[config.mk]
export PLATFORM = asap7
export DESIGN_NAME = fnd_scan_controller
export DESIGN_NICKNAME = d
export VERILOG_FILES = /design/src/rtl/fnd_scan_controller.sv
export SDC_FILE = /design/constraint.sdc
export NUM_CORES = 1
export LEC_CHECK = 0
export BUFFER_PORTS_ARGS = -buffer_cell BUFx2_ASAP7_75t_R
export CAP_MARGIN = 10
export CORE_MARGIN = 1
export CORE_UTILIZATION = 49
export CORNER = BC
export DETAILED_ROUTE_END_ITERATION = 8
export GPL_TIMING_DRIVEN = 0
export PLACE_DENSITY = 0.75
export SYNTH_ARGS = -nofsm -noshare
export SYNTH_HDL_FRONTEND = slang
export SYNTH_SLANG_ARGS = --single-unit
export TNS_END_PERCENT = 100
[constraint.sdc]
# times in ps, capacitances in fF
create_clock -name i_clk -period 630 [get_ports i_clk]
set_input_delay 94.5 -clock i_clk [delete_from_list [all_inputs] [get_ports i_clk]]
set_output_delay 94.5 -clock i_clk [all_outputs]
set_load 0.5 [all_outputs]
[src/rtl/fnd_scan_controller.sv]
// Digit-select scan generator for common-anode FNDs: prescaled slots, blank guard, mask, PWM.
// Latency: 1 cycle from i_blank/i_digit_mask to o_digit; no backpressure (free-running scan).
module fnd_scan_controller #(
    parameter int NUM_DIGITS   = 4,
    parameter int SCAN_DIV     = 100000,
    parameter int BLANK_CYCLES = 1000,
    parameter int BRIGHT_W     = 4,
    localparam int IDX_W       = (NUM_DIGITS > 2) ? $clog2(NUM_DIGITS) : 1
) (
    input  logic                  i_clk,
    input  logic                  i_reset,
    input  logic                  i_blank,
    input  logic [NUM_DIGITS-1:0] i_digit_mask,
    input  logic [BRIGHT_W-1:0]   i_brightness,
    output logic [NUM_DIGITS-1:0] o_digit,
    output logic [IDX_W-1:0]      o_digit_idx,
    output logic                  o_slot_tick
);

    localparam int CNT_W = $clog2(SCAN_DIV);
    localparam int WIN   = SCAN_DIV - BLANK_CYCLES;
    localparam int UNIT  = WIN / (1 << BRIGHT_W);

    if (NUM_DIGITS < 2 || NUM_DIGITS > 8) begin : g_bad_digits
        $error("fnd_scan_controller: NUM_DIGITS must be 2..8");
    end
    if (SCAN_DIV < 4) begin : g_bad_div
        $error("fnd_scan_controller: SCAN_DIV must be >= 4");
    end
    if (BLANK_CYCLES < 0 || BLANK_CYCLES >= SCAN_DIV) begin : g_bad_blank
        $error("fnd_scan_controller: BLANK_CYCLES must be < SCAN_DIV");
    end
    if (WIN < (1 << BRIGHT_W)) begin : g_bad_bright
        $error("fnd_scan_controller: SCAN_DIV-BLANK_CYCLES must be >= 2**BRIGHT_W");
    end

    typedef enum logic [1:0] {
        S_BLANK = 2'd0,
        S_ON    = 2'd1,
        S_OFF   = 2'd2
    } state_t;

    logic [CNT_W-1:0]      cnt_q, cnt_d;
    logic [IDX_W-1:0]      idx_q, idx_d;
    logic [BRIGHT_W-1:0]   bright_q, bright_d;
    state_t                state_q, state_d;
    logic [NUM_DIGITS-1:0] digit_q, digit_d;
    logic                  tick_q, tick_d;
    logic                  wrap;
    logic [31:0]           on_end;
    state_t                slot_start;

    always_comb begin
        wrap     = (cnt_q == CNT_W'(SCAN_DIV - 1));
        cnt_d    = wrap ? '0 : cnt_q + CNT_W'(1);
        idx_d    = idx_q;
        bright_d = bright_q;
        tick_d   = wrap;
        if (wrap) begin
            idx_d    = (idx_q == IDX_W'(NUM_DIGITS - 1)) ? '0 : idx_q + IDX_W'(1);
            bright_d = i_brightness;
        end

        // Brightness only moves at the boundary, so on_end is constant within a slot.
        on_end     = 32'(BLANK_CYCLES) + (32'(bright_d) + 32'd1) * 32'(UNIT);
        slot_start = (BLANK_CYCLES == 0) ? S_ON : S_BLANK;

        state_d = state_q;
        case (state_q)
            S_BLANK: if (32'(cnt_d) >= 32'(BLANK_CYCLES)) state_d = S_ON;
            S_ON: begin
                if (wrap)                        state_d = slot_start;
                else if (32'(cnt_d) >= on_end)   state_d = S_OFF;
            end
            S_OFF:   if (wrap) state_d = slot_start;
            default: state_d = S_BLANK;
        endcase

        digit_d = '1;
        if (state_d == S_ON && !i_blank && i_digit_mask[idx_d]) begin
            digit_d[idx_d] = 1'b0;
        end
    end

    always_ff @(posedge i_clk) begin
        if (i_reset) begin
            cnt_q    <= '0;
            idx_q    <= '0;
            bright_q <= '0;
            state_q  <= S_BLANK;
            digit_q  <= '1;
            tick_q   <= 1'b0;
        end else begin
            cnt_q    <= cnt_d;
            idx_q    <= idx_d;
            bright_q <= bright_d;
            state_q  <= state_d;
            digit_q  <= digit_d;
            tick_q   <= tick_d;
        end
    end

    assign o_digit     = digit_q;
    assign o_digit_idx = idx_q;
    assign o_slot_tick = tick_q;

endmodule

==> summary.md, run 1 <==
| Metric | Value |
|---|---|
| Run status | finished clean |
| Placed insts | about 400 |
| Maximum buffer depth of the clock tree | 2 |
| DRT Pass-1 Iters | 4 |
| Maximum fanout along the worst path | 10 |
| Antenna-violating nets left | 0 |
| Leak | 30.9 nW |
| Post-synth ARST share | 0 |
| Post-synth net total | 333 |
| Post-Route WL | approximately 910 um |
| Synth unique cells | 40 |
| # clock sinks | 30 |
| Ys Warns | 1 |
| Worst path max stage delay | between 50 and 60 ps |
| CP most frequent cell | OA21x2 |
| Crit share post-route | 0.611 |
| Worst R2R Path Depth | 13 |
| Clock Root Buffer | BUFx2 |
| Top_reg_cell synth | DFFHQNx1 |
| Setup-failing EPs final | 0 |
| Largest net degree at the start of global routing | 11 |
| Final worst slack | between 200 and 250 ps |
| Tightest Hold Check Type | flip-flop to flip-flop |
| CP required | about 670 ps |
| WHS Path Cells | 1 |
| Pre-CTS setup slack | ~250 ps |
| Sequential fraction of the synthesis area | 0.221 |
| Share of cells above drive strength 1 | 0.429 |
| Vias in the first global route | about 2900 |
| Vias per inst | 7.78 |
| Max H-tree Level | 2 |
| Power density over the cells | roughly 3700 nW/um2 |
| Row cnt | 33 |
| Fillers | 436 |
| GPL Wtd Cong | roughly 0.6 |
| CTS Hold Bufs | 0 |
| Fin Clk Skew | just over 4 ps |
| Initial core utilization | 0.497 |
| Setup bufs post-CTS | 0 |
| Max-Cap Viols | 0 |
| Worst slew pin tran | approximately 63 ps |
| Via count | ~3200 |
| Core area | roughly 80 um2 |
| Max-slew violations | 0 |
| Port Buffers | 15 |
| Hold Vio Cnt, Final | 0 |
| Final std cells w/o fill | a little over 400 |
| CTS tree | built |
| GRT overflow | 0 |
| Post-CTS sizing | 0 |
| Final nets | between 300 and 400 |
| GR Util M4 | 0.0202 |
| Starting DRT DRC Count | 80 |
| Crit end category | flip-flop |
| #FFs+latches synth | 30 |
| Sequential standard cell area | just under 9 um2 |
| Post-layout minimum cycle time | 385 ps |
| Number of diodes | 0 |
| Cell Area, Placed | between 40 and 50 um2 |
| Final Instance Area | roughly 44 um2 |
| M3 Track Usage GR | 0.184 |
| TNS Setup | 0 ps |
| Synth Cell Area | between 30 and 40 um2 |
| Post-Synthesis Cells | approximately 320 |
| Worst-path cell chain | OR2x2 -> OR5x1 -> BUFx3 -> OR3x1 -> BUFx6f -> AOI21x1 -> OA21x2 -> XOR2x2 -> AO32x1 -> OA211x2 -> OA31x2 -> OA21x2 -> OR4x1 |
| Die Y | 11.0 um |
| Die ar. | 121 um2 |
| Max_slew headroom | 0.805 |
| Worst path arrival time | approximately 420 ps |
| First-pass GRT wire length | ~1400 um |
| Slowest cell on crit path | DFFHQNx1 |
| Routed len/inst | around 2.2 um |
| Final HPWL DP | around 700 um |
| Die width | roughly 11 um |
| Critical path type | flip-flop to flip-flop |
| Num ports | 18 |
| Syn avg cell area | 0.123 um2 |
| GR Layer Usage M2 | 0.202 |
| Gr usage total | 0.0893 |
| Number of remaining DRC errors | 0 |
| Worst Setup Start Kind | flip-flop |
| Peak VDD IR | ~0.91 mV |
| Post-layout util | 0.549 |
| Unrepaired setup endpoints after global routing | false |
| Busiest grt layer | M2 |
| P&R area growth vs syn | 10.5% |
| CTS clk-pin slew, worst paths | 27 ps |
| Area of the multi-input gates | 28.0 um2 |
| Clock Latency Late Sink | between 30 and 40 ps |
| Cts bufs inserted | 5 |
| Top achievable clock speed | 2600 MHz |
logic make-up (layout without fill, tap and decap cells):
| kind of cell | Yosys count | count (layout) | share of synthesized area |
|---|---|---|---|
| XOR/XNOR | 26 | 26 | 0.105 |
| flip-flops | 30 | 30 | 0.221 |
| adder cells (fa/ha/maj) | 2 | 2 | 0.00662 |
| AND/OR/NAND/NOR | 135 | 135 | 0.326 |
| AO/OA/AOI/OAI | 80 | 80 | 0.269 |
| buffers and inverters | 49 | 72 | 0.0731 |
layout make-up:
cell class,count,area share
inverters,32,0.0323
clock buffers,8,0.0263
well taps,66,0.0439
repair buffers,15,0.0249
plain buffers,17,0.0339
multi-input cells,243,0.639
flip-flops and latches,30,0.200
synthesized netlist by cell type (all sizes together) (3+ instances only):
library cell | n | area (um2)
AND2 | 25 | 2.19
AND3 | 13 | 1.14
AND4 | 9 | 0.919
AND5 | 6 | 0.875
AO21 | 8 | 0.700
AO31 | 4 | 0.933
AO32 | 3 | 0.350
AO33 | 8 | 1.17
AOI21 | 7 | 0.816
AOI211 | 3 | 0.525
BUF | 17 | 1.49
DFFHQN | 30 | 8.75
INV | 32 | 1.41
NAND2 | 15 | 1.31
NOR2 | 14 | 1.28
NOR3 | 3 | 0.481
OA21 | 12 | 1.22
OA211 | 8 | 0.933
OA31 | 4 | 0.875
OA33 | 3 | 0.437
OAI21 | 12 | 1.40
OR2 | 11 | 0.962
OR3 | 21 | 1.84
OR4 | 12 | 1.22
OR5 | 6 | 0.700
XNOR2 | 20 | 3.21
XOR2 | 6 | 0.962
worst max-delay path: cells and delay by family (launching register included):
kind / cells / cell delay [ps]
buffers and inverters: 2 / 39
AOI/OAI and AO/OA: 6 / 149
DFF: 1 / 53
xor gates and xnor gates: 1 / 19
and+or+nand+nor: 4 / 115
cells in the final DEF, fill, tap and decap left out, types with 2 or more instances in the layout:
master,count
AOI21x1,7
AND5x1,5
OAI21x1,12
OA211x2,8
OR2x2,11
AOI22x1,2
OR3x1,21
INVx1,31
AO32x1,3
OA21x2,12
NOR2x1,13
AO21x1,8
AO31x2,4
AO33x2,8
MAJx2,2
BUFx4f,3
DFFHQNx1,30
XNOR2x2,20
AND2x2,25
OR5x1,6
AND4x1,9
BUFx3,6
AOI211x1,3
OA33x2,3
XOR2x2,6
OR4x1,12
NOR3x1,3
NAND2x1,15
AO22x1,2
OA31x2,4
AND3x1,13
BUFx2,28
power breakdown:
part	internal [mW]	switching, mW
sequential	0.0720	0.000448
combinational	0.00636	0.00632
clock	0.0462	0.0290
total	0.125	0.0358
flip-flops by register name (all words and copies together) (netlist names):
| register | count |
|---|---|
| o_digit_idx | 2 |
| bright_q | 4 |
| o_digit | 4 |
| state_q | 2 |
| cnt_q | 17 |
| o_slot_tick | 1 |
path summary, 6_finish.rpt:
kind | startpoint | end | slack [ps]
setup reg to reg | cnt_q[10] | o_digit[1] | 245
setup / recovery | cnt_q[10] | o_digit[1] | 245
hold / removal | o_digit_idx[1] | o_digit[3] | 55
hold reg to reg | o_digit_idx[1] | o_digit[3] | 55
layer usage:
| metal | wire [um] | up-vias |
|---|---|---|
| M7 | 0 | - |
| M6 | 0 | 0 |
| M4 | 89 | 27 |
| M2 | 336 | 1722 |
| M1 | - | 1227 |
| M3 | 459 | 221 |
| M5 | 27 | 2 |
metrics by stage:
step	hold WS, ps	total power [mW]
after floorplan	50.6	0.0851
after global placement	52.0	0.0878
after detailed placement	51.6	0.0879
after CTS	54.4	0.161
after global routing	56.1	0.164
final	55.2	0.160
No activity file was read; power rests on OpenSTA's default activity.
==> inputs of run 2 (changes only) <==
- ABC_AREA: unset -> 1
- clock period: 630 -> 400 ps (I/O delays scaled with it)
==> run 2 against run 1 <==
- synthesized cell count rose by 5.6%
- critical endpoint is now state_q[0]
- routed wire length fell by 28%
- worst setup slack got worse by 210 ps
==> summary.md, run 2 <==
| Metric | Value |
|---|---|
| Clock Latency Late Sink | around 38 ps |
| Run status | finished clean |
| Fillers | 412 |
| Pre-CTS setup slack | 30.6 ps |
| Setup-failing EPs final | 0 |
| Post-Route WL | approximately 660 um |
| Crit share post-route | 0.918 |
| Post-CTS sizing | 0 |
| Final worst slack | around 33 ps |
| Post-Synthesis Cells | 340 |
| Placed insts | around 420 |
| Max-slew violations | 0 |
| Number of diodes | 0 |
| Post-layout minimum cycle time | between 300 and 400 ps |
| Final nets | between 300 and 400 |
| Initial core utilization | 0.497 |
| Num ports | 18 |
| Top_reg_cell synth | DFFHQNx1 |
| P&R area growth vs syn | 10.7% |
| Die ar. | roughly 120 um2 |
| Sequential fraction of the synthesis area | 0.220 |
| Die Y | around 11 um |
| Leak | 30.0 nW |
| Synth Cell Area | 39.7 um2 |
| Power consumption | about 0.25 mW |
| Final HPWL DP | roughly 560 um |
| Crit end category | flip-flop |
| CP required | ~430 ps |
| Cts bufs inserted | 5 |
| Vias per inst | approximately 6 |
| Top achievable clock speed | about 2700 MHz |
| Post-synth ARST share | 0 |
| Post-synth net total | 351 |
| Tightest Hold Check Type | primary input to flip-flop |
| Setup bufs post-CTS | 0 |
| Row cnt | 33 |
| Post-layout util | 0.550 |
| Max_slew headroom | 0.790 |
| Share of cells above drive strength 1 | 0.294 |
| Yosys top cell area share | 0.220 |
| Area contributors post-synth | DFFHQNx1 (22%), NOR2x1 (10%), OAI21x1 (9.1%) |
| Synth unique cells | 29 |
| Max FFs per register | 17 |
| Final std cells w/o fill | 430 |
| #FFs+latches synth | 30 |
| Routed len/inst | about 1.5 um |
| Port Buffers | 16 |
| Vias in the first global route | approximately 2700 |
| Ys Warns | 1 |
| Antenna-violating nets left | 0 |
| GPL Wtd Cong | 0.550 |
| Worst path arrival time | around 400 ps |
| CTS Hold Bufs | 0 |
| Number of remaining DRC errors | 0 |
| DRT Pass-1 Iters | 4 |
| Most frequent cells after synthesis | INVx1 (53), NOR2x1 (46), OAI21x1 (31) |
| Peak VDD IR | 2.25 mV |
| CTS tree | built |
| Synth area leader | DFFHQNx1 |
| Worst Setup Start Kind | flip-flop |
| Worst slew pin tran | roughly 67 ps |
| Unrepaired setup endpoints after global routing | false |
| Syn avg cell area | around 0.12 um2 |
| Max H-tree Level | 2 |
| TNS Setup | 0 ps |
| Critical path type | flip-flop to flip-flop |
| Hold Vio Cnt, Final | 0 |
| # clock sinks | 30 |
| GRT overflow | 0 |
| Via count | between 2000 and 3000 |
| Maximum fanout along the worst path | 10 |
| Die width | 11.0 um |
| Count leader, synth | INVx1 |
| CTS clk-pin slew, worst paths | approximately 24 ps |
| First-pass GRT wire length | ~1200 um |
| Core area | approximately 80 um2 |
| Largest net degree at the start of global routing | 11 |
| Gr usage total | 0.0729 |
| Power density over the cells | around 5700 nW/um2 |
| Commonest non-fill, non-tap cell in the layout | INVx1 |
| Fin Clk Skew | about 2.8 ps |
| Commonest non-fill, non-tap cells in the layout | INVx1 (53), NOR2x1 (46), OAI21x1 (31) |
| Reg with most FFs | cnt_q |
| Max-Cap Viols | 0 |
| Clock Root Buffer | BUFx2 |
| Starting DRT DRC Count | 10 |
| Maximum buffer depth of the clock tree | 2 |
==> run 2: final timing paths <==
kind	to	from	slack, ps	depth (start not counted)
setup / recovery	state_q[0]	cnt_q[9]	33	16
hold / removal	o_digit_idx[1]	i_reset	45	2
setup reg to reg	state_q[0]	cnt_q[9]	33	16
hold reg to reg	o_digit[1]	o_digit_idx[1]	56	2
==> run 2: cell families (layout without fill, tap and decap cells) <==
| group | count (synthesis) | count (layout) | synth area share |
|---|---|---|---|
| DFF | 30 | 30 | 0.220 |
| and+or+nand+nor | 164 | 164 | 0.440 |
| buffers and inverters | 61 | 85 | 0.0764 |
| AOI/OAI and AO/OA | 67 | 67 | 0.191 |
| xor gates and xnor gates | 17 | 17 | 0.0691 |
| adders and majority gates | 1 | 1 | 0.00331 |
==> run 2: where the power goes <==
part	internal, mW	switching, mW	total, mW
combinational	0.00701	0.00965	0.0167
sequential	0.113	0.00126	0.115
clock	0.0727	0.0443	0.117
==> run 2: through the flow <==
stage	hold slack, ps	area [um2]
after floorplan	51.8	39.7
after global placement	54.1	42.8
after detailed placement	55.4	42.8
after CTS	44.7	43.9
after global routing	43.9	43.9
final	45.0	43.9
==> run 2: final cells by class <==
| type | instances | area [um2] | share of cell area |
|---|---|---|---|
| Multi-Input combinational cell | 249 | 27.9 | 0.635 |
| Sequential cell | 30 | 8.75 | 0.199 |
| Inverter | 57 | 2.60 | 0.0591 |
| Tap cell | 66 | 1.92 | 0.0438 |
| Timing Repair Buffer | 16 | 1.17 | 0.0266 |
| Clock buffer | 8 | 1.15 | 0.0262 |
| Buffer | 4 | 0.437 | 0.00996 |
==> run 2: routing by layer <==
layer  track usage  wire (um)  vias to the layer above
M1               -          -                     1121
M2           0.159        260                     1399
M3           0.154        339                       88
M4          0.0254         48                       12
M5          0.0137         11                        0
M6               0          0                        0
M7               0          0                        -
==> run 2: critical path, stage by stage (launching register included) <==
cell,delay [ps]
DFFHQNx1,57
NOR2x2,21
NAND2x2,16
NOR2x2,22
NAND2x2,18
BUFx6f,18
OAI21x1,26
NAND2x2,27
OAI21x1,20
AOI21x1,18
NOR3x1,16
NOR2x1,11
OAI21x1,9
AOI21x1,11
AOI21x1,14
OAI21x1,28
AND2x4,18
==> inputs of run 3 (changes only) <==
- CORE_ASPECT_RATIO: unset -> 1.4
==> run 3 against run 2 <==
- sequential power about the same
- final area up 0.80%
- utilization rose by 0.62 points
- critical path type unchanged
- non-clock buffer count unchanged
- flip-flop and latch count unchanged
- via count increased by 0.46%
- register-to-register slack worse by 4 ps
- sequential share of layout area decreased by 0.16 points
- largest cell class unchanged
- worst setup slack worse by 4.1 ps
- die area up 0.43%
==> summary.md, run 3 (synthesized netlist as in run 2, its figures left out) <==
| Metric | Value |
|---|---|
| GPL Wtd Cong | 0.514 |
| CTS Hold Bufs | 0 |
| Via count | 2632 |
| Vias in the first global route | roughly 2600 |
| Final nets | approximately 370 |
| Reg with most FFs | cnt_q |
| Power density over the cells | ~5600 nW/um2 |
| Slowest cell on crit path | DFFHQNx1 |
| Sequential standard cell area | slightly below 9 um2 |
| Clock power share | 0.469 |
| CP required | 426 ps |
| # clock sinks | 30 |
| Worst setup path start | cnt_q[9] |
| Final HPWL DP | roughly 580 um |
| GR Layer Usage M2 | 0.146 |
| Post-layout util | 0.556 |
| Routed len/inst | approximately 1.5 um |
| Share of cells above drive strength 1 | 0.294 |
| Worst slew pin tran | ~64 ps |
| Area of the multi-input gates | ~28 um2 |
| CTS tree | built |
| Max FFs per register | 17 |
| Worst path arrival time | a little under 400 ps |
| Worst Setup Start Kind | flip-flop |
| Internal | between 0.15 and 0.2 mW |
| M3 Track Usage GR | 0.178 |
| Critical path type | flip-flop to flip-flop |
| Die width | 9.61 um |
| Row cnt | 39 |
| Max-slew violations | 0 |
| Largest net degree at the start of global routing | 11 |
| Fillers | around 430 |
| Clock Latency Late Sink | 38 ps |
| Setup bufs post-CTS | 0 |
| Unrepaired setup endpoints after global routing | false |
| Cts bufs inserted | 5 |
| Worst-path cell chain | NOR2x2 -> NAND2x2 -> NOR2x2 -> NAND2x2 -> BUFx6f -> OAI21x1 -> NAND2x2 -> OAI21x1 -> AOI21x1 -> INVx2 -> OAI21x1 -> NOR2x1 -> OAI21x1 -> AOI21x1 -> AOI21x1 -> OAI21x1 -> NAND3x1 |
| Maximum fanout along the worst path | 10 |
| Initial core utilization | 0.499 |
| Core area | 79.6 um2 |
| Starting DRT DRC Count | 29 |
| Final Instance Area | ~44 um2 |
| DRT Pass-1 Iters | 2 |
| Switching portion of total power | 0.220 |
| R2R Setup Slk | between 20 and 30 ps |
| Run status | finished clean |
| P&R area growth vs syn | 11.6% |
| Max-Cap Viols | 0 |
| Die Y | between 10 and 15 um |
| Antenna-violating nets left | 0 |
| Gr usage total | 0.0743 |
| Port Buffers | 16 |
| Logic gate share of total power | 0.068 |
| Commonest non-fill, non-tap cell in the layout | INVx1 |
| Clock Root Buffer | BUFx2 |
| GRT overflow | 0 |
| Post-layout minimum cycle time | 371 ps |
| Number of remaining DRC errors | 0 |
| CTS clk-pin slew, worst paths | between 20 and 25 ps |
| Busiest grt layer | M3 |
| Worst R2R Path Depth | 17 |
| Number of diodes | 0 |
| Hold_sp | i_reset |
| Net Sw Power | about 0.054 mW |
| Cell Area, Placed | 43.1 um2 |
| Fin Clk Skew | between 3 and 4 ps |
| Crit share post-route | 0.929 |
| Tightest Hold Check Type | primary input to flip-flop |
| Flop pwr share | 0.463 |
| Top achievable clock speed | approximately 2700 MHz |
| Die ar. | between 100 and 150 um2 |
| Commonest non-fill, non-tap cells in the layout | INVx1 (53), NOR2x1 (46), OAI21x1 (31) |
| Post-CTS sizing | 0 |
| Num ports | 18 |
| Max_slew headroom | 0.800 |
| Setup-failing EPs final | 0 |
| Hold Vio Cnt, Final | 0 |
| Crit end category | flip-flop |
| Vias per inst | between 5 and 6 |
| R2r startpoint | cnt_q[9] |
| TNS Setup | 0 ps |
| Worst setup endpoint | o_digit[1] |
| Maximum buffer depth of the clock tree | 2 |
| First-pass GRT wire length | ~1200 um |
| GR Util M4 | 0.0159 |
| CP most frequent cell | OAI21x1 |
| Peak VDD IR | around 1.8 mV |
| Worst r2r dst | o_digit[1] |
| Leak | 30.0 nW |
| Max H-tree Level | 2 |
| Worst path max stage delay | roughly 57 ps |
| Post-Route WL | 684 um |
-- run 3: cell counts in the layout (fill, tap and decap cells not counted) --
No cell type changed its count.
-- run 3: worst min path at each step --
stage	depth (start not counted)	to	slack [ps]
detailed placement	1	cnt_q[0]	54
CTS	2	cnt_q[16]	45
finish	2	cnt_q[9]	45
global placement	1	cnt_q[0]	53
floorplan	1	cnt_q[0]	52
global route	2	o_digit_idx[1]	44
-- run 3: power by group through the flow --
stage | Combinational [mW] | Clock (mW) | Sequential (mW)
6_report | 0.0169 | 0.116 | 0.115
5_1_grt | 0.0175 | 0.120 | 0.115
4_1_cts | 0.0169 | 0.117 | 0.115
3_5_place_dp | 0.0167 | 0 | 0.119
3_3_place_gp | 0.0166 | 0 | 0.119
2_1_floorplan | 0.0130 | 0 | 0.119
-- run 3: worst max-delay path: cells and delay by family (launching register included) --
kind / cells / cell delay (ps)
compound gates: 8 / 133
simple gates: 7 / 133
buf+inv: 2 / 26
flops: 1 / 57
-- run 3: area by class of cell --
class / count / share of cell area
Multi-Input combinational cell: 249 / 0.630
Sequential cell: 30 / 0.198
Inverter: 57 / 0.0586
Tap cell: 78 / 0.0514
Timing Repair Buffer: 16 / 0.0263
Clock buffer: 8 / 0.0260
Buffer: 4 / 0.00988
-- run 3: routing by layer --
layer / routed length [um] / up-vias
M1: - / 1121
M2: 236 / 1425
M3: 404 / 71
M4: 32 / 15
M5: 11 / 0
M6: 0 / 0
M7: 0 / -
-- run 3: per-stage QoR --
stage	instances	hold WS, ps	setup slack [ps]	power, mW
after floorplan	340	51.8	60.7	0.132
after detailed placement	434	53.9	30.6	0.136
after global placement	434	53.4	32.6	0.136
after global routing	442	43.7	16.2	0.253
final	442	44.9	28.6	0.247
after CTS	442	44.8	32.3	0.249
